==> config.mk <==
export PLATFORM = asap7
export DESIGN_NAME = uart_tx_fifo
export DESIGN_NICKNAME = d
export VERILOG_FILES = /design/src/rtl/uart_pkg.sv /design/src/rtl/sync_fifo.sv /design/src/rtl/uart_tx_fifo.sv
export SDC_FILE = /design/constraint.sdc
export NUM_CORES = 1
export LEC_CHECK = 0
export BUFFER_PORTS_ARGS = -buffer_cell BUFx2_ASAP7_75t_R
export CELL_PAD_IN_SITES_DETAIL_PLACEMENT = 0
export CELL_PAD_IN_SITES_GLOBAL_PLACEMENT = 1
export CORE_MARGIN = 1
export CORE_UTILIZATION = 45
export CORNER = BC
export CTS_BUF_LIST = BUFx2_ASAP7_75t_R BUFx4_ASAP7_75t_R BUFx8_ASAP7_75t_R
export CTS_CLUSTER_DIAMETER = 40
export DETAILED_ROUTE_END_ITERATION = 7
export GPL_TIMING_DRIVEN = 0
export PLACE_DENSITY = 0.85
export SLEW_MARGIN = 20
export SYNTH_ARGS = -nofsm -noshare
export SYNTH_HDL_FRONTEND = slang
export SYNTH_HIERARCHICAL = 1
export SYNTH_MINIMUM_KEEP_SIZE = 0
export SYNTH_SLANG_ARGS = --single-unit
==> constraint.sdc <==
# times in ps, capacitances in fF
create_clock -name clock -period 955 [get_ports clock]
set_input_delay 95.5 -clock clock [delete_from_list [all_inputs] [get_ports clock]]
set_output_delay 95.5 -clock clock [all_outputs]
set_load 0.5 [all_outputs]
==> src/rtl/uart_pkg.sv <==
// rtl/uart_pkg.sv - shared state encoding and constants for the uart transmit path
package uart_pkg;

  typedef enum logic [2:0] {
    IDLE   = 3'd0,
    START  = 3'd1,
    DATA   = 3'd2,
    PARITY = 3'd3,
    STOP   = 3'd4
  } state_t;

  localparam logic TX_IDLE   = 1'b1;
  localparam int   DATA_BITS = 8;

endpackage

==> src/rtl/sync_fifo.sv <==
// rtl/sync_fifo.sv - single-clock fifo with separate level counter and combinational read data
module sync_fifo #(
  parameter int WIDTH = 8,
  parameter int DEPTH = 16
) (
  input  logic                     clock,
  input  logic                     reset,
  input  logic                     push,
  input  logic                     pop,
  input  logic [WIDTH-1:0]         din,
  output logic [WIDTH-1:0]         dout,
  output logic [$clog2(DEPTH):0]   level
);

  localparam int AW = $clog2(DEPTH);
  localparam int LW = AW + 1;
  localparam logic [AW-1:0] PTR_ONE = 1;
  localparam logic [LW-1:0] LVL_ONE = 1;

  logic [WIDTH-1:0] mem [DEPTH];
  logic [AW-1:0]    wr_ptr;
  logic [AW-1:0]    rd_ptr;

  assign dout = mem[rd_ptr];

  // storage write; contents need no reset because level gates every read
  always_ff @(posedge clock) begin
    if (push) begin
      mem[wr_ptr] <= din;
    end
  end

  // pointers wrap naturally; level tracks occupancy independently of them
  always_ff @(posedge clock) begin
    if (reset) begin
      wr_ptr <= '0;
      rd_ptr <= '0;
      level  <= '0;
    end else begin
      if (push) wr_ptr <= wr_ptr + PTR_ONE;
      if (pop)  rd_ptr <= rd_ptr + PTR_ONE;
      if (push && !pop)      level <= level + LVL_ONE;
      else if (pop && !push) level <= level - LVL_ONE;
    end
  end

endmodule

==> src/rtl/uart_tx_fifo.sv <==
// rtl/uart_tx_fifo.sv - buffered 8N1 uart transmitter; UART_TX_PARITY_EN adds an even-parity bit
module uart_tx_fifo
  import uart_pkg::*;
#(
  parameter int CLK_DIV    = 16,
  parameter int FIFO_DEPTH = 16
) (
  input  logic                          clock,
  input  logic                          reset,
  input  logic                          wvalid,
  input  logic [7:0]                    wdata,
  output logic                          wready,
  output logic [$clog2(FIFO_DEPTH):0]   level,
  output logic                          busy,
  output logic                          tx
);

  localparam int LW = $clog2(FIFO_DEPTH) + 1;
  localparam logic [LW-1:0] FULL     = LW'(FIFO_DEPTH);
  localparam logic [15:0]   DIV_M1   = 16'(CLK_DIV - 1);
  localparam logic [2:0]    LAST_BIT = 3'(DATA_BITS - 1);

  state_t                 state, state_next;
  logic [15:0]            baud_cnt, baud_next;
  logic [2:0]             bit_idx, bit_next;
  logic [DATA_BITS-1:0]   shift, shift_next;
  logic                   tx_next;
  logic                   push;
  logic                   pop;
  logic                   baud_done;
  logic [DATA_BITS-1:0]   fifo_dout;
`ifdef UART_TX_PARITY_EN
  logic                   parity, parity_next;
`endif

  assign wready    = (level != FULL);
  assign push      = wvalid & wready;
  assign baud_done = (baud_cnt == 16'd0);
  assign busy      = (state != IDLE) || (level != '0);

  sync_fifo #(
    .WIDTH (DATA_BITS),
    .DEPTH (FIFO_DEPTH)
  ) u_fifo (
    .clock (clock),
    .reset (reset),
    .push  (push),
    .pop   (pop),
    .din   (wdata),
    .dout  (fifo_dout),
    .level (level)
  );

  // frame sequencing: decide next state, line level and pop for this cycle
  always_comb begin
    state_next = state;
    baud_next  = baud_cnt;
    bit_next   = bit_idx;
    shift_next = shift;
    tx_next    = tx;
    pop        = 1'b0;
`ifdef UART_TX_PARITY_EN
    parity_next = parity;
`endif
    case (state)
      IDLE: begin
        tx_next = TX_IDLE;
        if (level != '0) begin
          pop        = 1'b1;
          shift_next = fifo_dout;
          tx_next    = 1'b0;
          baud_next  = DIV_M1;
          state_next = START;
`ifdef UART_TX_PARITY_EN
          parity_next = ^fifo_dout;
`endif
        end
      end
      START: begin
        if (baud_done) begin
          tx_next    = shift[0];
          bit_next   = 3'd0;
          baud_next  = DIV_M1;
          state_next = DATA;
        end else begin
          baud_next = baud_cnt - 16'd1;
        end
      end
      DATA: begin
        if (baud_done) begin
          baud_next = DIV_M1;
          if (bit_idx == LAST_BIT) begin
`ifdef UART_TX_PARITY_EN
            tx_next    = parity;
            state_next = PARITY;
`else
            tx_next    = TX_IDLE;
            state_next = STOP;
`endif
          end else begin
            shift_next = shift >> 1;
            tx_next    = shift[1];
            bit_next   = bit_idx + 3'd1;
          end
        end else begin
          baud_next = baud_cnt - 16'd1;
        end
      end
`ifdef UART_TX_PARITY_EN
      PARITY: begin
        if (baud_done) begin
          tx_next    = TX_IDLE;
          baud_next  = DIV_M1;
          state_next = STOP;
        end else begin
          baud_next = baud_cnt - 16'd1;
        end
      end
`endif
      STOP: begin
        if (baud_done) begin
          if (level != '0) begin
            // chain straight into the next start bit, no idle gap
            pop        = 1'b1;
            shift_next = fifo_dout;
            tx_next    = 1'b0;
            baud_next  = DIV_M1;
            state_next = START;
`ifdef UART_TX_PARITY_EN
            parity_next = ^fifo_dout;
`endif
          end else begin
            tx_next    = TX_IDLE;
            state_next = IDLE;
          end
        end else begin
          baud_next = baud_cnt - 16'd1;
        end
      end
      default: begin
        tx_next    = TX_IDLE;
        state_next = IDLE;
      end
    endcase
  end

  // state, baud counter, shift register and registered line output
  always_ff @(posedge clock) begin
    if (reset) begin
      state    <= IDLE;
      baud_cnt <= 16'd0;
      bit_idx  <= 3'd0;
      shift    <= '0;
      tx       <= TX_IDLE;
`ifdef UART_TX_PARITY_EN
      parity   <= 1'b0;
`endif
    end else begin
      state    <= state_next;
      baud_cnt <= baud_next;
      bit_idx  <= bit_next;
      shift    <= shift_next;
      tx       <= tx_next;
`ifdef UART_TX_PARITY_EN
      parity   <= parity_next;
`endif
    end
  end

endmodule

==> asap7_excerpts/config.mk <==
# Excerpt of asap7/config.mk
# The design's config.mk overrides what is set with ?=.
export DONT_USE_CELLS          = *x1p*_ASAP7* *xp*_ASAP7*
export DONT_USE_CELLS          += SDF* ICG*
export MIN_ROUTING_LAYER       ?= M2
export MIN_CLK_ROUTING_LAYER   ?= M4
export MAX_ROUTING_LAYER       ?= M7
==> asap7_excerpts/tech.lef <==
# Excerpt of asap7/lef/asap7_tech_1x_201209.lef
LAYER M1
  TYPE ROUTING ;
  DIRECTION VERTICAL ;
  PITCH 0.036 ;
  WIDTH 0.018 ;
END M1
LAYER M2
  TYPE ROUTING ;
  DIRECTION HORIZONTAL ;
  WIDTH 0.018 ;
  PITCH 0.045 0.036 ;
END M2
LAYER M3
  TYPE ROUTING ;
  DIRECTION VERTICAL ;
  PITCH 0.036 ;
  WIDTH 0.018 ;
END M3
LAYER M4
  TYPE ROUTING ;
  DIRECTION HORIZONTAL ;
  PITCH 0.048 ;
  WIDTH 0.024 ;
END M4
LAYER M5
  TYPE ROUTING ;
  DIRECTION VERTICAL ;
  PITCH 0.048 ;
  WIDTH 0.024 ;
END M5
LAYER M6
  TYPE ROUTING ;
  DIRECTION HORIZONTAL ;
  PITCH 0.064 ;
  WIDTH 0.032 ;
END M6
LAYER M7
  TYPE ROUTING ;
  DIRECTION VERTICAL ;
  PITCH 0.064 ;
  WIDTH 0.032 ;
  TYPE ROUTING ;
  DIRECTION VERTICAL ;
END M7
# Excerpt of asap7/lef/asap7sc7p5t_28_R_1x_220121a.lef
SITE asap7sc7p5t
  CLASS CORE ;
  SIZE 0.054 BY 0.270 ;
END asap7sc7p5t
==> asap7_excerpts/setRC.tcl <==
# Excerpt of asap7/setRC.tcl
# Resistance in kohm and capacitance in fF, per um of wire. Final timing uses extracted values instead.
set_layer_rc -layer M2 -resistance 4.62311E-02 -capacitance 1.84542E-01
set_layer_rc -layer M3 -resistance 3.63251E-02 -capacitance 1.53955E-01
set_layer_rc -layer M4 -resistance 2.03083E-02 -capacitance 1.89434E-01
set_layer_rc -layer M5 -resistance 1.93005E-02 -capacitance 1.71593E-01
set_layer_rc -layer M6 -resistance 1.18619E-02 -capacitance 1.76146E-01
set_layer_rc -layer M7 -resistance 1.25311E-02 -capacitance 1.47030E-01
set_wire_rc -signal -resistance 3.23151E-02 -capacitance 1.73323E-01
set_wire_rc -clock -resistance 5.13971E-02 -capacitance 1.44549E-01
==> asap7_excerpts/cells.lib <==
/* Parts of the Liberty data used for synthesis and timing (excerpt, values as in the source). It
   holds, for a selection of cell families, the type with the most total area after synthesis of the
   first run. Some cells of the worst setup path after synthesis of the first run are included. Some
   of that path's arcs have their delay table, with only the index points near the path's slews and
   loads. Of an arc's conditions, only those that set its delay on the path are kept. The other
   tables are samples, cut to their first index points. All files have the units and conditions of
   the first. Everything else is left out. */
/* asap7/lib/NLDM/asap7sc7p5t_AO_RVT_FF_nldm_211120.lib.gz */
library (asap7sc7p5t_AO_RVT_FF_nldm_211120) {
  delay_model : table_lookup;
  capacitive_load_unit (1,ff);
  leakage_power_unit : "1pW";
  time_unit : "1ps";
  voltage_unit : "1V";
  nom_temperature : 0;
  nom_voltage : 0.77;
  operating_conditions (PVT_0P77V_0C) {
    process : 1;
    temperature : 0;
    voltage : 0.77;
  }
  lu_table_template (delay_template_7x7_x1) {
    variable_1 : input_net_transition;
    variable_2 : total_output_net_capacitance;
  }
  cell (AO21x1_ASAP7_75t_R) {
    area : 0.08748;
    leakage_power () {
      value : 82.0151;
    }
    pin (Y) {
      direction : output;
      function : "(A1 * A2) + (B)";
      max_capacitance : 46.08;
    }
    pin (A1) {
      direction : input;
      capacitance : 0.620008;
    }
    pin (A2) {
      direction : input;
      capacitance : 0.634173;
    }
    pin (B) {
      direction : input;
      capacitance : 0.634463;
    }
  }
  cell (AOI21x1_ASAP7_75t_R) {
    area : 0.11664;
    pin (Y) {
      direction : output;
      function : "(!A1 * !B) + (!A2 * !B)";
      max_capacitance : 23.04;
      timing () {
        related_pin : "A1";
        timing_sense : negative_unate;
        timing_type : combinational;
        cell_rise (delay_template_7x7_x1) {
          index_1 ("5, 10, 20, 40");
          index_2 ("0.36, 0.72");
          values ( \
            "5.96814, 7.00437", \
            "6.90835, 8.06032", \
            "8.19471, 9.52115", \
            "10.0914, 11.7436" \
          );
        }
      }
    }
    pin (A1) {
      direction : input;
      capacitance : 1.23979;
    }
    pin (A2) {
      direction : input;
      capacitance : 1.08977;
    }
    pin (B) {
      direction : input;
      capacitance : 1.24162;
    }
  }
}
/* asap7/lib/NLDM/asap7sc7p5t_OA_RVT_FF_nldm_211120.lib.gz */
library (asap7sc7p5t_OA_RVT_FF_nldm_211120) {
  lu_table_template (delay_template_7x7_x1) {
    variable_1 : input_net_transition;
    variable_2 : total_output_net_capacitance;
  }
  cell (OA211x2_ASAP7_75t_R) {
    area : 0.11664;
    leakage_power () {
      value : 109.87;
    }
    pin (Y) {
      direction : output;
      function : "(A1 * B * C) + (A2 * B * C)";
      max_capacitance : 92.16;
    }
    pin (A1) {
      direction : input;
      capacitance : 0.541166;
    }
    pin (A2) {
      direction : input;
      capacitance : 0.570419;
    }
    pin (B) {
      direction : input;
      capacitance : 0.437017;
    }
    pin (C) {
      direction : input;
      capacitance : 0.447261;
    }
  }
  cell (OA21x2_ASAP7_75t_R) {
    area : 0.10206;
    pin (Y) {
      direction : output;
      function : "(A1 * B) + (A2 * B)";
      max_capacitance : 92.16;
      timing () {
        related_pin : "A2";
        timing_sense : positive_unate;
        timing_type : combinational;
        cell_rise (delay_template_7x7_x1) {
          index_1 ("10, 20");
          index_2 ("1.44, 2.88, 5.76");
          values ( \
            "16.5926, 19.1316, 23.4977", \
            "19.3188, 21.8512, 26.2193" \
          );
        }
      }
    }
    pin (A1) {
      direction : input;
      capacitance : 0.618357;
    }
    pin (A2) {
      direction : input;
      capacitance : 0.64849;
    }
    pin (B) {
      direction : input;
      capacitance : 0.636321;
    }
  }
}
/* asap7/lib/NLDM/asap7sc7p5t_SIMPLE_RVT_FF_nldm_211120.lib.gz */
library (asap7sc7p5t_SIMPLE_RVT_FF_nldm_250407) {
  lu_table_template (delay_template_7x7) {
    variable_1 : input_net_transition;
    variable_2 : total_output_net_capacitance;
  }
  cell (AND2x2_ASAP7_75t_R) {
    area : 0.08748;
    pin (Y) {
      direction : output;
      function : "(A * B)";
      max_capacitance : 92.16;
      timing () {
        related_pin : "A";
        timing_sense : positive_unate;
        timing_type : combinational;
        cell_fall (delay_template_7x7) {
          index_1 ("10, 20, 40, 80");
          index_2 ("1.44, 2.88");
          values ( \
            "16.4898, 18.7461", \
            "19.8157, 22.0731", \
            "25.0816, 27.4386", \
            "32.54, 35.0937" \
          );
        }
      }
    }
    pin (A) {
      direction : input;
      capacitance : 0.565527;
    }
    pin (B) {
      direction : input;
      capacitance : 0.577011;
    }
  }
  cell (FAx1_ASAP7_75t_R) {
    area : 0.20412;
    pin (CON) {
      direction : output;
      function : "(!A * !B) + (!A * !CI) + (!B * !CI)";
      max_capacitance : 46.08;
      timing () {
        related_pin : "CI";
        timing_sense : negative_unate;
        timing_type : combinational;
        when : "(!A * B)";
        cell_rise (delay_template_7x7) {
          index_1 ("5, 10");
          index_2 ("1.44, 2.88");
          values ( \
            "17.357, 24.9282", \
            "18.8075, 26.4331" \
          );
        }
      }
    }
    pin (SN) {
      direction : output;
      function : "(A * B * !CI) + (A * !B * CI) + (!A * B * CI) + (!A * !B * !CI)";
      max_capacitance : 46.08;
    }
    pin (A) {
      direction : input;
      capacitance : 2.04328;
    }
    pin (B) {
      direction : input;
      capacitance : 2.24198;
    }
    pin (CI) {
      direction : input;
      capacitance : 1.65129;
    }
  }
  cell (NAND2x1_ASAP7_75t_R) {
    area : 0.08748;
    cell_leakage_power : 73.0228;
    leakage_power () {
      value : 73.0228;
    }
    pin (Y) {
      direction : output;
      function : "(!A) + (!B)";
      max_capacitance : 46.08;
    }
    pin (A) {
      direction : input;
      capacitance : 1.07898;
    }
    pin (B) {
      direction : input;
      capacitance : 1.08055;
    }
  }
  cell (NOR2x1_ASAP7_75t_R) {
    area : 0.08748;
    cell_leakage_power : 45.8729;
    leakage_power () {
      value : 45.8729;
    }
    pin (Y) {
      direction : output;
      function : "(!A * !B)";
      max_capacitance : 46.08;
    }
    pin (A) {
      direction : input;
      capacitance : 1.08944;
    }
    pin (B) {
      direction : input;
      capacitance : 1.10419;
    }
  }
  cell (OR5x1_ASAP7_75t_R) {
    area : 0.11664;
    pin (Y) {
      direction : output;
      function : "(A) + (B) + (C) + (D) + (E)";
      max_capacitance : 46.08;
      timing () {
        related_pin : "E";
        timing_sense : positive_unate;
        timing_type : combinational;
        cell_fall (delay_template_7x7) {
          index_1 ("10, 20");
          index_2 ("0.72, 1.44, 2.88, 5.76");
          values ( \
            "32.3439, 35.5111, 40.6736, 49.1681", \
            "33.7983, 36.968, 42.1233, 50.6051" \
          );
        }
      }
    }
    pin (A) {
      direction : input;
      capacitance : 0.56734;
    }
    pin (B) {
      direction : input;
      capacitance : 0.522478;
    }
    pin (C) {
      direction : input;
      capacitance : 0.520474;
    }
    pin (D) {
      direction : input;
      capacitance : 0.52088;
    }
    pin (E) {
      direction : input;
      capacitance : 0.561649;
    }
  }
}
/* asap7/lib/NLDM/asap7sc7p5t_SEQ_RVT_FF_nldm_220123.lib */
library (asap7sc7p5t_SEQ_RVT_FF_nldm_220123) {
  lu_table_template (delay_template_7x7) {
    variable_1 : input_net_transition;
    variable_2 : total_output_net_capacitance;
  }
  power_lut_template (passive_power_template_7x1) {
    variable_1 : input_transition_time;
  }
  cell (DFFHQNx1_ASAP7_75t_R) {
    area : 0.2916;
    leakage_power () {
      value : 150.698;
    }
    pin (QN) {
      direction : output;
      function : "IQN";
      max_capacitance : 46.08;
      timing () {
        related_pin : "CLK";
        timing_sense : non_unate;
        timing_type : rising_edge;
        cell_rise (delay_template_7x7) {
          index_1 ("5, 10");
          index_2 ("1.44, 2.88, 5.76, 11.52");
          values ( \
            "37.0862, 42.5329, 51.6495, 67.6078", \
            "38.6193, 44.0722, 53.2093, 69.1807" \
          );
        }
      }
    }
    pin (CLK) {
      direction : input;
      capacitance : 0.52201;
      internal_power () {
        when : "(!D * !QN)";
        fall_power (passive_power_template_7x1) {
          index_1 ("5, 10, 20");
          values ( \
            "0.729938, 0.724046, 0.718802" \
          );
        }
      }
    }
    pin (D) {
      direction : input;
      capacitance : 0.62135;
    }
    ff (IQN,IQNN) {
      clocked_on : "CLK";
      next_state : "!D";
    }
  }
}
* Yosys cells after proc, flatten, opt, wreduce, memory -nomap -nowiden
Memory sizes are Yosys's and may differ from the RTL's. A register that Yosys moved wholly into a read port is not among the register bits.
Cells that the tools add are included.
** Word-level totals
- ROM bits :: 0
- Memories :: 1
- Memory bits (writable) :: 128
- Latch bits :: 0
- Output and inout port bits :: 8
- Word-level logic and storage cells :: 80
- Register bits after elaboration :: 44
** Cells by class
- Divide/modulo/power cells :: 0
- Multipliers :: 0
- Reductions and logical operators :: 18
- Equality and inequality tests :: 11
- Bitwise operators :: 1
- Multiplexer cells :: 35
- $lt $le $gt $ge :: 0
- Shift operators :: 0
- Add/subtract/negate cells :: 6
** Memories
- u_fifo.mem :: depth 16, width 8, rd ports 1, clocked after memory_dff 1, write ports 1, RTL line sync_fifo.sv:20 : logic [WIDTH-1:0] mem [DEPTH];
** Operator list (number)
- 2-to-1 mux 16 bit :: 3
- case mux 16 bit (3 select lines) :: 1
- 2-to-1 mux 8 bit :: 4
- 2-to-1 mux 3 bit :: 8
- case mux 8 bit (3 select lines) :: 1
- zero test 16 bit :: 1
- subtractor 16 x 1 -> 16 bit (second input constant) :: 1
- != test 2 bit (second input constant) :: 6
- case mux 3 bit (4 select lines) :: 1
- 2-to-1 mux 1 bit :: 10
- 2-to-1 mux 5 bit :: 2
- nonzero test 3 bit :: 3
- adder 4 x 1 -> 4 bit (second input constant) :: 2
- 2-to-1 mux 4 bit :: 2
- AND reduction 4 bit :: 2
- equality test 3 bit (second input constant) :: 2
- case mux 3 bit (2 select lines) :: 1
- adder 5 x 1 -> 5 bit (second input constant) :: 1
- != test 5 bit (second input constant) :: 1
- AND reduction 5 bit :: 1
- nonzero test 5 bit :: 1
- subtractor 5 x 1 -> 5 bit (second input constant) :: 1
- case mux 1 bit (4 select lines) :: 1
- nonzero test 2 bit :: 2
- 11 further kinds :: 13

* Depth between registers and ports, before layout
Gate-level depths: netlist of the first run.
- Depth in word-level cells :: 7
- Depth in mapped cells :: 12
- Gate-level depth less buffers :: 11

* Cells and area by module
The synthesis of the first run kept the hierarchy.
** Modules (own cells, without submodules)
- sync_fifo :: area an instance 99.683 sq um, seq. area each 42.282 sq um, cells each 762, times used 1
- uart_tx_fifo :: area an instance 27.192 sq um, seq. area each 9.040 sq um, cells each 209, times used 1

* Worst setup path after synthesis of the first run
OpenSTA, ideal clock, no wires.
- Path type :: register to register
- From :: register baud_cnt[11]
- To :: register u_fifo.level[4]
- Arrival time :: 305.5 ps
- Setup slack :: 634.5 ps
- Clock period less this slack :: 320.5 ps
- Library setup time :: 15.1 ps
- Data required time :: 939.9 ps
- Stages on the path, launching flop included :: 12
- Path through :: DFFHQNx1 > AND4x1 > AND4x1 > AO21x2 > AND4x2 > INVx1 > AND2x2 > FAx1 > INVx1 > OR5x1 > AOI21x1 > OA21x2
** Between the ends
- Cells in the longest elaborated chain, start to end :: 6
** Ends and longest elaborated chain
- start: declaration :: RTL line uart_tx_fifo.sv:24 : logic [15:0] baud_cnt, baud_next;
- start signal: assignment :: RTL line uart_tx_fifo.sv:160 : baud_cnt <= baud_next;
- zero test 16 bit * :: RTL line uart_tx_fifo.sv:38 : assign baud_done = (baud_cnt == 16'd0);
- 2-to-1 mux 1 bit * :: RTL line uart_tx_fifo.sv:121 : if (baud_done) begin
- case mux 1 bit (2 select lines) * :: RTL line uart_tx_fifo.sv:65 : case (state)
- via pop :: RTL line uart_tx_fifo.sv:29 : logic pop;
- zero test 1 bit :: RTL line sync_fifo.sv:42 : if (push && !pop) level <= level + LVL_ONE;
- logical AND 1 bit :: RTL line sync_fifo.sv:42
- 2-to-1 mux 5 bit / nonzero test 2 bit (equally long branches)
- end signal: assignment :: RTL line sync_fifo.sv:42
- end signal: assignment :: RTL line sync_fifo.sv:43 : else if (pop && !push) level <= level - LVL_ONE;
- end: declaration :: RTL line sync_fifo.sv:12 : output logic [$clog2(DEPTH):0] level
Mark *: on every way through the listed nets, which the timed path passes. The rest lies on a longest branch.
A chain may end at the register's enable or synchronous reset.

* Worst setup path in the final report of the first run
Ends and elaborated chain as after synthesis.

* Cells and area after synthesis of the first run, for the excerpt's cell types
** Instances and area
- DFFHQNx1 :: number 176, area 51.322 sq um
- NAND2x1 :: number 163, area 14.259 sq um
- OA211x2 :: number 76, area 8.865 sq um
- OA21x2 :: number 83, area 8.471 sq um
- AO21x1 :: number 67, area 5.861 sq um
- NOR2x1 :: number 64, area 5.599 sq um
- AOI21x1 :: number 15, area 1.750 sq um
- AND2x2 :: number 18, area 1.575 sq um
- OR5x1 :: number 8, area 0.933 sq um
- FAx1 :: number 1, area 0.204 sq um
- types not in the excerpt (32) :: number 300, area 28.037 sq um
- all cells :: number 971, area 126.875 sq um

* Slew, load and delay along the worst setup path after synthesis of the first run
OpenSTA, ideal clock, no wires.
** Launch
- Path type :: register to register
- Clock arrival at the launching flip-flop :: 0.0 ps
** Arcs
- DFFHQNx1 :: pins CLK->QN, transitions rise->rise, input transition 0.0 ps, load capacitance 4.78 fF, arc delay 47.0 ps, output arrival 47.0 ps
- AND4x1 :: pins C->Y, transitions rise->rise, input transition 36.5 ps, load capacitance 1.26 fF, arc delay 27.4 ps, output arrival 74.4 ps
- AND4x1 :: pins D->Y, transitions rise->rise, input transition 14.1 ps, load capacitance 3.44 fF, arc delay 31.9 ps, output arrival 106.3 ps
- AO21x2 :: pins A2->Y, transitions rise->rise, input transition 26.7 ps, load capacitance 6.00 fF, arc delay 27.7 ps, output arrival 134.0 ps
- AND4x2 :: pins D->Y, transitions rise->rise, input transition 21.9 ps, load capacitance 4.17 fF, arc delay 33.8 ps, output arrival 167.8 ps
- INVx1 :: pins A->Y, transitions rise->fall, input transition 20.6 ps, load capacitance 5.27 fF, arc delay 20.2 ps, output arrival 188.0 ps
- AND2x2 :: pins A->Y, transitions fall->fall, input transition 29.0 ps, load capacitance 1.65 fF, arc delay 22.5 ps, output arrival 210.6 ps
- FAx1 :: pins CI->CON, transitions fall->rise, input transition 8.4 ps, load capacitance 1.88 fF, arc delay 20.6 ps, output arrival 231.2 ps
- INVx1 :: pins A->Y, transitions rise->fall, input transition 40.0 ps, load capacitance 1.20 fF, arc delay 11.8 ps, output arrival 243.0 ps
- OR5x1 :: pins E->Y, transitions fall->fall, input transition 14.6 ps, load capacitance 1.84 fF, arc delay 37.6 ps, output arrival 280.6 ps
- AOI21x1 :: pins A1->Y, transitions fall->rise, input transition 17.5 ps, load capacitance 0.65 fF, arc delay 8.9 ps, output arrival 289.5 ps
- OA21x2 :: pins A2->Y, transitions rise->rise, input transition 13.1 ps, load capacitance 0.62 fF, arc delay 16.0 ps, output arrival 305.5 ps
** At the end point
- Arrival time :: 305.5 ps
- Data required time :: 939.9 ps
- Setup slack :: 634.5 ps

==> metrics.log, run 1 <==
INFO  metric gpl.final_weighted_congestion = 0.600
INFO  metric global_route.overflow_total = 0
INFO  metric synth_ff_type = DFFHQNx1_ASAP7_75t_R
INFO  metric drv.max_cap_violation_count = 0
INFO  metric htree_num_levels = 4
INFO  metric core_area = 276 µm²
INFO  metric synth_compound_area_frac = 0.248
INFO  metric drtAntennaViolNets = 0
INFO  metric synth_cells = 971
INFO  metric fin_nets = 1020
INFO  metric worst_slew_margin_rel = 0.837
INFO  metric grt_max_degree = 17
INFO  metric final_max_slew_viol_count = 0
INFO  metric wl_per_cell = 2.28 µm
INFO  metric powerDensity = 8540 nW/µm²
INFO  metric root_buffer = BUFx4_ASAP7_75t_R
INFO  metric worstMarginPinSlew = 52.2 ps
INFO  metric total_negative_slack = 0 ps
INFO  metric critical_path.endpoint_type = register
INFO  metric fin_skew = 7.27 ps
INFO  metric cts.clk_slew.worst_paths = 15 ps
INFO  metric yosysUniqueCellTypes = 42
INFO  metric wire_length_of_the_first_global_routing_pass = 4000 µm
INFO  metric total_power = 1.17 mW
INFO  metric cts_made_buffers = 17
INFO  metric layout_commonest_cell = DFFHQNx1_ASAP7_75t_R
INFO  metric postCtsResizedCells = 0
INFO  metric fmax = 2940 MHz
INFO  metric clk_latency = 62 ps
INFO  metric crit_arrival = 393 ps
INFO  metric clockBufferDepth = 2
INFO  metric antenna-diode-count = 0
INFO  metric area_growth = 8.18%
INFO  metric cpMaxStageDelayCell = DFFHQNx1_ASAP7_75t_R
INFO  metric finalHoldViolCount = 0
INFO  metric worstPathBufferInverterCount = 2
INFO  metric detailroute.via_count = 8492
INFO  metric placement_rows = 61
INFO  metric xor_xnor_cell_area_share_of_the_yosys_netlist = 0.00506
INFO  metric portBuffers = 18
INFO  metric timing.setup.critical_path_class = reg2reg
INFO  metric post-route-util = 0.498
INFO  metric grt_use_total = 0.0918
INFO  metric layout_common_cells = DFFHQNx1_ASAP7_75t_R (176), NAND2x1_ASAP7_75t_R (163), INVx1_ASAP7_75t_R (92), OA21x2_ASAP7_75t_R (83), OA211x2_ASAP7_75t_R (76)
INFO  metric layout_min_cycle_time = 340 ps
INFO  metric fill_cells = 1405
INFO  metric ys.warnings.count = 33
INFO  metric boundaryPins = 19
INFO  metric vdd_drop_max = 0.00307 V
INFO  metric syn-mean-instance-area = 0.131 µm²
INFO  metric die-width = 18.8 µm
INFO  metric place.detailed.instances = 1111
INFO  metric hold_path_class = reg2reg
INFO  metric critPathMaxFanout = 8
INFO  metric synth_area_leader_cell = DFFHQNx1_ASAP7_75t_R
INFO  metric floorplan.die_area = 353 µm²
INFO  metric finalCritPeriodShare = 0.356
INFO  metric tritoncts_clock_tree = built
INFO  metric power.static_leakage = 92.9 nW
INFO  metric worst_path_largest_cell_delay = 53 ps
INFO  metric async_flop_share = 0
INFO  metric placedInstanceArea = 132 µm²
INFO  metric drtPass1Iterations = 4
INFO  metric initialDrtViolationCount = 265
INFO  metric synth_top_cell_area_share = 0.405
INFO  metric via_density_per_instance = 7.44
INFO  metric synth_seq_area_share = 0.405
INFO  metric rsz0062_at_grt = false
INFO  metric yosys-top-cells-area = DFFHQNx1_ASAP7_75t_R (40%), NAND2x1_ASAP7_75t_R (11%), OA211x2_ASAP7_75t_R (7.0%), OA21x2_ASAP7_75t_R (6.7%), AO21x1_ASAP7_75t_R (4.6%)
INFO  metric data_required_time_at_the_worst_endpoint = 1007 ps
INFO  metric holdBufCountCts = 0
INFO  metric cts.repair_timing.setup_buffer_count = 0
INFO  metric post_synthesis_cell_area = 127 µm²
INFO  metric drive_gt1_frac = 0.353
INFO  metric initial_utilization = 0.460
INFO  metric synth_fa_ha_area_frac = 0.00264
INFO  metric run_status = finished, final reports clean
INFO  metric synthesis.nets = 983
INFO  metric synth.ff_latch_count = 176
INFO  metric synth_simple_gate_area_share = 0.246
INFO  metric finalNonFillerCells = 1142
INFO  metric crit_path_start_kind = register
INFO  metric synth_comb_area_leader = compound AO/OA/AOI/OAI gates
INFO  metric die_height = 18.8 µm
INFO  metric final_area = 137 µm²
INFO  metric dp.final_hpwl = 1850 µm
INFO  metric path_cells = AND4x1 > AND4x1 > AO21x2 > AND4x2 > INVx1 > AND2x2 > FAx1 > INVx1 > OR5x1 > AOI21x1 > OA21x2
INFO  metric clock-sinks = 176
INFO  metric finalWirelength = 2610 µm
INFO  metric grt_pass1_vias = 7616
INFO  metric setup_violations = 0
INFO  metric kind_of_cell_adding_the_most_delay_to_the_critical_path = simple AND/OR/NAND/NOR gates
INFO  metric number_of_remaining_drc_errors = 0
-- final cells by class --
| type | instances | area, µm² | share of cell area |
|---|---|---|---|
| plain buffers | 74 | 7.73 | 0.0563 |
| clock buffers | 20 | 3.32 | 0.0242 |
| clock inverters | 11 | 2.19 | 0.0159 |
| inverters | 95 | 4.21 | 0.0307 |
| multi-input cells | 626 | 63.6 | 0.463 |
| flip-flops and latches | 176 | 51.3 | 0.374 |
| well taps | 122 | 3.56 | 0.0259 |
| repair buffers | 18 | 1.31 | 0.00956 |
-- routing by layer --
metal / track usage / wire length, µm
M2: 0.220 / 1060
M3: 0.188 / 1290
M4: 0.0221 / 209
M5: 0.0158 / 42
M6: 0 / 0
M7: 0 / 0
-- Yosys cell counts (3+ instances only) --
cell type and instances:
INVx1_ASAP7_75t_R 92, DFFHQNx1_ASAP7_75t_R 176, AOI211x1_ASAP7_75t_R 10, NOR2x1_ASAP7_75t_R 64
OR3x1_ASAP7_75t_R 8, OR5x1_ASAP7_75t_R 8, OA211x2_ASAP7_75t_R 76, XNOR2x2_ASAP7_75t_R 3
BUFx6f_ASAP7_75t_R 13, BUFx3_ASAP7_75t_R 22, AND4x2_ASAP7_75t_R 5, AO21x2_ASAP7_75t_R 10
AOI21x1_ASAP7_75t_R 15, OAI21x1_ASAP7_75t_R 5, AND2x2_ASAP7_75t_R 18, BUFx12f_ASAP7_75t_R 4
AO21x1_ASAP7_75t_R 67, OR4x1_ASAP7_75t_R 8, NAND2x1_ASAP7_75t_R 163, BUFx4f_ASAP7_75t_R 7
BUFx2_ASAP7_75t_R 28, OR2x2_ASAP7_75t_R 8, OA21x2_ASAP7_75t_R 83, OA33x2_ASAP7_75t_R 16
AND4x1_ASAP7_75t_R 6, AND5x2_ASAP7_75t_R 4, AND3x1_ASAP7_75t_R 28, AO221x1_ASAP7_75t_R 3
-- metrics by stage --
step / setup slack [ps] / hold slack [ps]
finish: 615 / 39.9
global route: 605 / 41.3
CTS: 616 / 40.2
floorplan: 634 / 38.2
detailed placement: 613 / 39.5
global placement: 614 / 39.4
-- state kept, by name, indices dropped and copies added (netlist names), named ones only --
register / flops
baud_cnt: 16
u_fifo/rd_ptr: 4
u_fifo/mem: 128
u_fifo/wr_ptr: 4
tx: 1
shift: 8
u_fifo/level: 5
bit_idx: 3
state: 3
-- report_power, final --
group	total, mW	internal, mW	switching, mW
Clock	0.214	0.0990	0.115
Sequential	0.431	0.380	0.0501
Combinational	0.528	0.272	0.256
-- cell families (layout without fill, tap and decap cells) --
family	Yosys count	count (layout)
AOI/OAI and AO/OA	288	288
xor gates and xnor gates	4	4
adders and majority gates	2	2
buffers and inverters	169	218
DFF	176	176
and+or+nand+nor	332	332
-- worst paths after layout --
| path | start | slack, ps | end | cells after the start |
|---|---|---|---|---|
| setup / recovery | baud_cnt[11] | 615 | u_fifo/level[4] | 11 |
| hold / removal | shift[2] | 40 | shift[2] | 1 |
| setup reg to reg | baud_cnt[11] | 615 | u_fifo/level[4] | 11 |
| hold reg to reg | shift[2] | 40 | shift[2] | 1 |
No activity file was read; power rests on OpenSTA's default activity.
==> run 2: changes to the inputs <==
--- a/config.mk
+++ b/config.mk
@@ -5,6 +5,7 @@
 export SDC_FILE = /design/constraint.sdc
 export NUM_CORES = 1
 export LEC_CHECK = 0
+export ABC_AREA = 1
 export BUFFER_PORTS_ARGS = -buffer_cell BUFx2_ASAP7_75t_R
 export CELL_PAD_IN_SITES_DETAIL_PLACEMENT = 0
 export CELL_PAD_IN_SITES_GLOBAL_PLACEMENT = 1
@@ -15,7 +16,7 @@
 export CTS_CLUSTER_DIAMETER = 40
 export DETAILED_ROUTE_END_ITERATION = 7
 export GPL_TIMING_DRIVEN = 0
-export PLACE_DENSITY = 0.85
+export PLACE_DENSITY = 0.88
 export SLEW_MARGIN = 20
 export SYNTH_ARGS = -nofsm -noshare
 export SYNTH_HDL_FRONTEND = slang
==> constraint.sdc (replaced) <==
# times in ps, capacitances in fF
create_clock -name clock -period 290 [get_ports clock]
set_input_delay 29 -clock clock [delete_from_list [all_inputs] [get_ports clock]]
set_output_delay 29 -clock clock [all_outputs]
set_load 0.5 [all_outputs]
==> run 2 against run 1 <==
Sequential power rose to 3.3 times the previous value. Power grew to 3.8 times the previous value. Flip-flop and latch count is the same. Setup slack worse by 600 ps. Clock-buffer cell count decreased by 3. Largest cell class unchanged.
==> metrics.log, run 2 <==
INFO  metric synth_seq_area_share = 0.384
INFO  metric worst_slew_margin_rel = 0.722
INFO  metric min_from = wdata[7]
INFO  metric tritoncts_clock_tree = built
INFO  metric post_synthesis_cell_area = 134 µm²
INFO  metric initialDrtViolationCount = 151
INFO  metric layout_min_cycle_time = 276 ps
INFO  metric yosys-top-cells-area = DFFHQNx1_ASAP7_75t_R (38%), NAND2x1_ASAP7_75t_R (15%), OA21x2_ASAP7_75t_R (13%), AO21x1_ASAP7_75t_R (7.6%), AOI21x1_ASAP7_75t_R (4.6%)
INFO  metric worstPathBufferInverterCount = 3
INFO  metric seqPwrFrac = 0.321
INFO  metric preCtsSetupSlack = -18.2 ps
INFO  metric total_power = 4.42 mW
INFO  metric final_max_slew_viol_count = 0
INFO  metric die-width = 19.2 µm
INFO  metric area_growth = 8.65%
INFO  metric syn-mean-instance-area = 0.127 µm²
INFO  metric wl_per_cell = 2.12 µm
INFO  metric die_height = 19.2 µm
INFO  metric finalHoldViolCount = 0
INFO  metric synth_top_cell_area_share = 0.384
INFO  metric synth_compound_area_frac = 0.273
INFO  metric xor_xnor_cell_area_share_of_the_yosys_netlist = 0.00600
INFO  metric antenna-diode-count = 0
INFO  metric fin_nets = 1118
INFO  metric place.detailed.instances = 1192
INFO  metric core_area = 292 µm²
INFO  metric crit_path_start_kind = register
INFO  metric hold_path_class = in2reg
INFO  metric kind_of_cell_adding_the_most_delay_to_the_critical_path = simple AND/OR/NAND/NOR gates
INFO  metric worstMarginPinSlew = 89.0 ps
INFO  metric dp.final_hpwl = 1890 µm
INFO  metric grt_use_total = 0.0894
INFO  metric synth_ff_type = DFFHQNx1_ASAP7_75t_R
INFO  metric comb_power_share = 0.528
INFO  metric total_negative_slack = 0 ps
INFO  metric drtAntennaViolNets = 0
INFO  metric hold-path-cell-count = 3
INFO  metric finalWirelength = 2630 µm
INFO  metric placedInstanceArea = 139 µm²
INFO  metric cpMaxStageDelayCell = DFFHQNx1_ASAP7_75t_R
INFO  metric fill_cells = 1477
INFO  metric timing.setup.critical_path_class = reg2reg
INFO  metric synth.ff_latch_count = 176
INFO  metric finalNonFillerCells = 1243
INFO  metric global_route.overflow_total = 0
INFO  metric post-route-util = 0.497
INFO  metric clockBufferDepth = 2
INFO  metric fmax = 3620 MHz
INFO  metric post-synth-top-count-cell = NAND2x1_ASAP7_75t_R
INFO  metric power.internal = 2.56 mW
INFO  metric boundaryPins = 19
INFO  metric critical_path.endpoint_type = register
INFO  metric crit_arrival = 327 ps
INFO  metric root_buffer = BUFx4_ASAP7_75t_R
INFO  metric critPathLaunch = baud_cnt[9]
INFO  metric power.net_switching = 1.86 mW
INFO  metric vdd_drop_max = 0.00841 V
INFO  metric switching_share = 0.421
INFO  metric setup_violations = 0
INFO  metric drv.max_cap_violation_count = 0
INFO  metric detailroute.via_count = 8795
INFO  metric data_required_time_at_the_worst_endpoint = 340 ps
INFO  metric critPathMaxFanout = 5
INFO  metric synthesis.nets = 1061
INFO  metric grt_max_degree = 17
INFO  metric synth_cells = 1049
INFO  metric clk_latency = 62 ps
INFO  metric drive_gt1_frac = 0.348
INFO  metric run_status = finished, final reports clean
INFO  metric largest_registers = u_fifo/mem (128), baud_cnt (16), shift (8)
INFO  metric critical-path-top-cell-by-count = NOR2x1_ASAP7_75t_R
INFO  metric via_density_per_instance = 7.08
INFO  metric registers.top_by_ff_count = u_fifo/mem
INFO  metric synth_commonest_cells = NAND2x1_ASAP7_75t_R (224), DFFHQNx1_ASAP7_75t_R (176), OA21x2_ASAP7_75t_R (167)
INFO  metric pwr-share-clk = 0.151
INFO  metric fin_skew = 5.83 ps
INFO  metric number_of_remaining_drc_errors = 0
INFO  metric rsz0062_at_grt = false
INFO  metric wire_length_of_the_first_global_routing_pass = 4160 µm
INFO  metric synth_comb_area_leader = compound AO/OA/AOI/OAI gates
INFO  metric final_area = 145 µm²
INFO  metric cts.clk_slew.worst_paths = 15 ps
INFO  metric floorplan.die_area = 370 µm²
INFO  metric path_cells = NAND2x2 > NOR2x1 > NAND2x2 > NOR2x1 > INVx1 > AO21x1 > INVx2 > NOR2x2 > FAx1 > BUFx3 > OAI21x1 > AOI21x1 > AND2x2 > NOR2x1
INFO  metric finalCritPeriodShare = 0.953
INFO  metric largest_register_ff_count = 128
INFO  metric initial_utilization = 0.458
INFO  metric portBuffers = 17
INFO  metric worst_path_largest_cell_delay = 53 ps
INFO  metric synth_simple_gate_area_share = 0.271
INFO  metric yosysUniqueCellTypes = 33
INFO  metric layout_commonest_cell = NAND2x1_ASAP7_75t_R
INFO  metric power.static_leakage = 99.1 nW
INFO  metric cp_num_cells = 14
INFO  metric r2r_start = baud_cnt[9]
INFO  metric layout_common_cells = NAND2x1_ASAP7_75t_R (221), DFFHQNx1_ASAP7_75t_R (170), OA21x2_ASAP7_75t_R (167), AO21x1_ASAP7_75t_R (116), NOR2x1_ASAP7_75t_R (59)
INFO  metric ys.warnings.count = 33
INFO  metric placement_rows = 63
INFO  metric synth_fa_ha_area_frac = 0.00251
INFO  metric htree_num_levels = 4
INFO  metric drtPass1Iterations = 3
INFO  metric grt_pass1_vias = 7970
INFO  metric clock-sinks = 176
INFO  metric ff2ff_path_depth = 14
INFO  metric timing.hold.ws = 3.00 ps
INFO  metric async_flop_share = 0
INFO  metric setup_ws = 13.6 ps
INFO  metric gpl.final_weighted_congestion = 0.575
INFO  metric powerDensity = 30400 nW/µm²
INFO  metric cts_made_buffers = 17
INFO  metric synth_area_leader_cell = DFFHQNx1_ASAP7_75t_R
==> run 2: routing by layer <==
metal	up-vias	GRT usage	wire length, µm
M1	3549	-	-
M2	4877	0.223	1130
M3	346	0.176	1260
M4	23	0.0177	191
M5	0	0.0180	39
M6	0	0	0
M7	-	0	0
==> run 2: tightest hold or removal path, cell delays in order <==
cell,delay (ps)
BUFx2_ASAP7_75t_R,10
BUFx2_ASAP7_75t_R,18
OA21x2_ASAP7_75t_R,18
==> run 2: cells by family (layout without fill, tap and decap cells) <==
kind of cell    after synthesis  count (layout)
buf+inv                     123             191
flops                       176             176
compound gates              361             361
fa+ha+maj                     2               2
xor+xnor                      5               5
simple gates                382             382
==> run 2: power groups by stage <==
stage / logic [mW] / clock network, mW / registers (mW)
2_1_floorplan: 2.04 / 0 / 1.44
3_3_place_gp: 2.27 / 0 / 1.46
3_5_place_dp: 2.27 / 0 / 1.46
4_1_cts: 2.31 / 0.674 / 1.42
5_1_grt: 2.44 / 0.701 / 1.43
6_report: 2.33 / 0.669 / 1.42
==> run 2: what timing repair did <==
action | in CTS | in global routing
resized for setup | 1 | 7
hold buffers | 10 | 4
pin swaps | 1 | 0
endpoints found under the hold margin | 54 | 8
setup buffers | 5 | 2
endpoints found under the setup margin | 3 | 5
==> run 2: cell type report <==
class | instances | area [µm²] | share of cell area
plain buffers | 56 | 5.44 | 0.0374
clock buffers | 17 | 2.90 | 0.0200
clock inverters | 13 | 1.72 | 0.0118
inverters | 67 | 3.18 | 0.0219
multi-input cells | 750 | 74.0 | 0.510
flip-flops and latches | 176 | 51.4 | 0.354
well taps | 126 | 3.67 | 0.0253
repair buffers | 38 | 2.87 | 0.0198
==> run 2: path summary, 6_finish.rpt <==
path | endpoint | slack [ps]
setup / recovery | u_fifo/level[4] | 14
hold / removal | u_fifo/mem[1][7] | 3
setup reg to reg | u_fifo/level[4] | 14
hold reg to reg | bit_idx[2] | 43
==> run 3: changes to the inputs <==
--- a/config.mk
+++ b/config.mk
@@ -10,13 +10,13 @@
 export CELL_PAD_IN_SITES_DETAIL_PLACEMENT = 0
 export CELL_PAD_IN_SITES_GLOBAL_PLACEMENT = 1
 export CORE_MARGIN = 1
-export CORE_UTILIZATION = 45
+export CORE_UTILIZATION = 50
 export CORNER = BC
 export CTS_BUF_LIST = BUFx2_ASAP7_75t_R BUFx4_ASAP7_75t_R BUFx8_ASAP7_75t_R
 export CTS_CLUSTER_DIAMETER = 40
 export DETAILED_ROUTE_END_ITERATION = 7
 export GPL_TIMING_DRIVEN = 0
-export PLACE_DENSITY = 0.88
+export PLACE_DENSITY = 0.92
 export SLEW_MARGIN = 20
 export SYNTH_ARGS = -nofsm -noshare
 export SYNTH_HDL_FRONTEND = slang
==> constraint.sdc (replaced) <==
# times in ps, capacitances in fF
create_clock -name clock -period 357 [get_ports clock]
set_input_delay 35.7 -clock clock [delete_from_list [all_inputs] [get_ports clock]]
set_output_delay 35.7 -clock clock [all_outputs]
set_load 0.5 [all_outputs]
==> run 3 against run 2 <==
Worst hold slack gained 3.5 ps. Clock power shrank 9.1%. Sequential share of layout area shrank 0.13 points. Via count is the same. Setup slack gained 8.8 ps. Wire length shrank 0.11%. Final cell count shrank 1.3%. Non-clock buffer count shrank 12. Flip-flop and latch count is the same. Power shrank 18%. Critical path depth grew 1.
==> metrics.log, run 3 (synthesis results as in run 2) <==
INFO  metric total_negative_slack = 0 ps
INFO  metric powerDensity = 24900 nW/µm²
INFO  metric ff2ff_path_depth = 15
INFO  metric number_of_remaining_drc_errors = 0
INFO  metric via_density_per_instance = 7.17
INFO  metric power.internal = 2.07 mW
INFO  metric layout_min_cycle_time = 335 ps
INFO  metric fmax = 2990 MHz
INFO  metric rrSetupSlack = 22 ps
INFO  metric finalNonFillerCells = 1227
INFO  metric largest_registers = u_fifo/mem (128), baud_cnt (16), shift (8)
INFO  metric grt_max_degree = 20
INFO  metric worst_slew_margin_rel = 0.725
INFO  metric timing.setup.critical_path_class = reg2reg
INFO  metric min_to = u_fifo/mem[5][2]
INFO  metric critical_path.endpoint_type = register
INFO  metric preCtsSetupSlack = 22.1 ps
INFO  metric drtPass1Iterations = 3
INFO  metric data_required_time_at_the_worst_endpoint = 407 ps
INFO  metric final_max_slew_viol_count = 0
INFO  metric holdBufCountCts = 9
INFO  metric drtAntennaViolNets = 0
INFO  metric crit_path_start_kind = register
INFO  metric initial_utilization = 0.506
INFO  metric htree_num_levels = 4
INFO  metric grt_use_total = 0.0944
INFO  metric place.detailed.instances = 1186
INFO  metric clock-sinks = 176
INFO  metric finalWirelength = 2630 µm
INFO  metric cts.clk_slew.worst_paths = 21 ps
INFO  metric comb_power_share = 0.513
INFO  metric hold-path-cell-count = 3
INFO  metric clockBufferDepth = 2
INFO  metric finalCritPeriodShare = 0.937
INFO  metric clk_latency = 62 ps
INFO  metric detailroute.via_count = 8795
INFO  metric crit_arrival = 385 ps
INFO  metric cts_made_buffers = 17
INFO  metric hold_path_class = in2reg
INFO  metric portBuffers = 17
INFO  metric drive_gt1_frac = 0.330
INFO  metric critPathMaxFanout = 5
INFO  metric r2r_start = u_fifo/level[2]
INFO  metric dp.final_hpwl = 1900 µm
INFO  metric cts.repair_timing.setup_buffer_count = 0
INFO  metric grt_pass1_vias = 7947
INFO  metric final_area = 146 µm²
INFO  metric fin_nets = 1106
INFO  metric die-width = 18.4 µm
INFO  metric root_buffer = BUFx4_ASAP7_75t_R
INFO  metric route.m3.wl = 1300 µm
INFO  metric die_height = 18.4 µm
INFO  metric floorplan.die_area = 337 µm²
INFO  metric fill_cells = 1347
INFO  metric registers.top_by_ff_count = u_fifo/mem
INFO  metric global_route.overflow_total = 0
INFO  metric power.static_leakage = 98.3 nW
INFO  metric postCtsResizedCells = 0
INFO  metric post-route-util = 0.551
INFO  metric seqPwrFrac = 0.319
INFO  metric power.net_switching = 1.54 mW
INFO  metric setup_ws = 22.4 ps
INFO  metric drv.max_cap_violation_count = 0
INFO  metric timing.hold.ws = 6.52 ps
INFO  metric fin_skew = 6.43 ps
INFO  metric total_power = 3.62 mW
INFO  metric placedInstanceArea = 138 µm²
INFO  metric layout_commonest_cell = NAND2x1_ASAP7_75t_R
INFO  metric min_from = wdata[2]
INFO  metric worst_r2r_endpoint = u_fifo/level[4]
INFO  metric worstMarginPinSlew = 87.9 ps
INFO  metric rsz0062_at_grt = false
INFO  metric placement_rows = 60
INFO  metric core_area = 264 µm²
INFO  metric finalHoldViolCount = 0
INFO  metric wl_per_cell = 2.14 µm
INFO  metric layout_common_cells = NAND2x1_ASAP7_75t_R (224), DFFHQNx1_ASAP7_75t_R (176), OA21x2_ASAP7_75t_R (167), AO21x1_ASAP7_75t_R (116), NOR2x1_ASAP7_75t_R (60)
INFO  metric area_growth = 8.87%
INFO  metric antenna-diode-count = 0
INFO  metric pwr-share-clk = 0.168
INFO  metric wire_length_on_m4 = 185 µm
INFO  metric boundaryPins = 19
INFO  metric wire_length_of_the_first_global_routing_pass = 4100 µm
INFO  metric tritoncts_clock_tree = built
INFO  metric largest_register_ff_count = 128
INFO  metric setup_violations = 0
INFO  metric run_status = finished, final reports clean
INFO  metric vdd_drop_max = 0.0124 V
INFO  metric initialDrtViolationCount = 97
INFO  metric detail_route.wirelength.m2 = 1120 µm
INFO  metric switching_share = 0.427
INFO  metric gpl.final_weighted_congestion = 0.571
[run 3: changes by cell type in the layout (fill, tap and decap cells not counted), moves of 3 or more]
cell / before / now
BUFx2_ASAP7_75t_R: 58 / 54
NAND2x1_ASAP7_75t_R: 221 / 224
BUFx3_ASAP7_75t_R: 18 / 11
DFFHQNx1_ASAP7_75t_R: 170 / 176
INVx2_ASAP7_75t_R: 12 / 7
INVx4_ASAP7_75t_R: 5 / 2
NAND2x2_ASAP7_75t_R: 22 / 19
INVx1_ASAP7_75t_R: 54 / 58
DFFHQNx2_ASAP7_75t_R: 6 / 0
[run 3: worst max path at each step]
stage,start,to,slack [ps]
detailed placement,u_fifo/level[2],u_fifo/level[4],22
CTS,u_fifo/level[2],u_fifo/level[4],22
floorplan,u_fifo/level[2],u_fifo/level[4],50
global route,u_fifo/level[2],u_fifo/level[4],10
finish,u_fifo/level[2],u_fifo/level[4],22
global placement,u_fifo/level[2],u_fifo/level[4],23
[run 3: power groups by stage]
stage | Clock (mW) | Sequential [mW] | Combinational [mW]
6_report | 0.608 | 1.15 | 1.86
2_1_floorplan | 0 | 1.17 | 1.65
3_5_place_dp | 0 | 1.18 | 1.85
4_1_cts | 0.610 | 1.16 | 1.85
3_3_place_gp | 0 | 1.18 | 1.84
5_1_grt | 0.632 | 1.16 | 1.94
[run 3: cell type report]
| cell class | count | area (µm²) | area share |
|---|---|---|---|
| Tap cell | 120 | 3.50 | 0.0240 |
| Sequential cell | 176 | 51.3 | 0.353 |
| Buffer | 56 | 5.44 | 0.0374 |
| Clock inverter | 14 | 3.48 | 0.0239 |
| Clock buffer | 18 | 2.97 | 0.0204 |
| Timing Repair Buffer | 26 | 1.90 | 0.0130 |
| Inverter | 67 | 3.11 | 0.0213 |
| Multi-Input combinational cell | 750 | 73.8 | 0.507 |
[run 3: metal layers]
| layer | GRT usage | vias up | share of wire |
|---|---|---|---|
| M7 | 0 | - | 0 |
| M6 | 0 | 0 | 0 |
| M5 | 0.0134 | 0 | 0.0084 |
| M4 | 0.0178 | 20 | 0.070 |
| M3 | 0.192 | 395 | 0.50 |
| M2 | 0.236 | 4853 | 0.42 |
| M1 | - | 3527 | - |
[run 3: worst max-delay path, stage by stage, from the launching register on]
cell and delay [ps]:
DFFHQNx1_ASAP7_75t_R 52, INVx1_ASAP7_75t_R 28, NOR2x1_ASAP7_75t_R 15, NAND2x1_ASAP7_75t_R 16, NOR2x1_ASAP7_75t_R 21, NOR2x1_ASAP7_75t_R 17
INVx1_ASAP7_75t_R 16, AO21x1_ASAP7_75t_R 23, INVx1_ASAP7_75t_R 21, NOR2x2_ASAP7_75t_R 18, FAx1_ASAP7_75t_R 36, NAND3x1_ASAP7_75t_R 11
NAND2x1_ASAP7_75t_R 11, AOI21x1_ASAP7_75t_R 10, AND2x2_ASAP7_75t_R 19, NOR2x1_ASAP7_75t_R 7
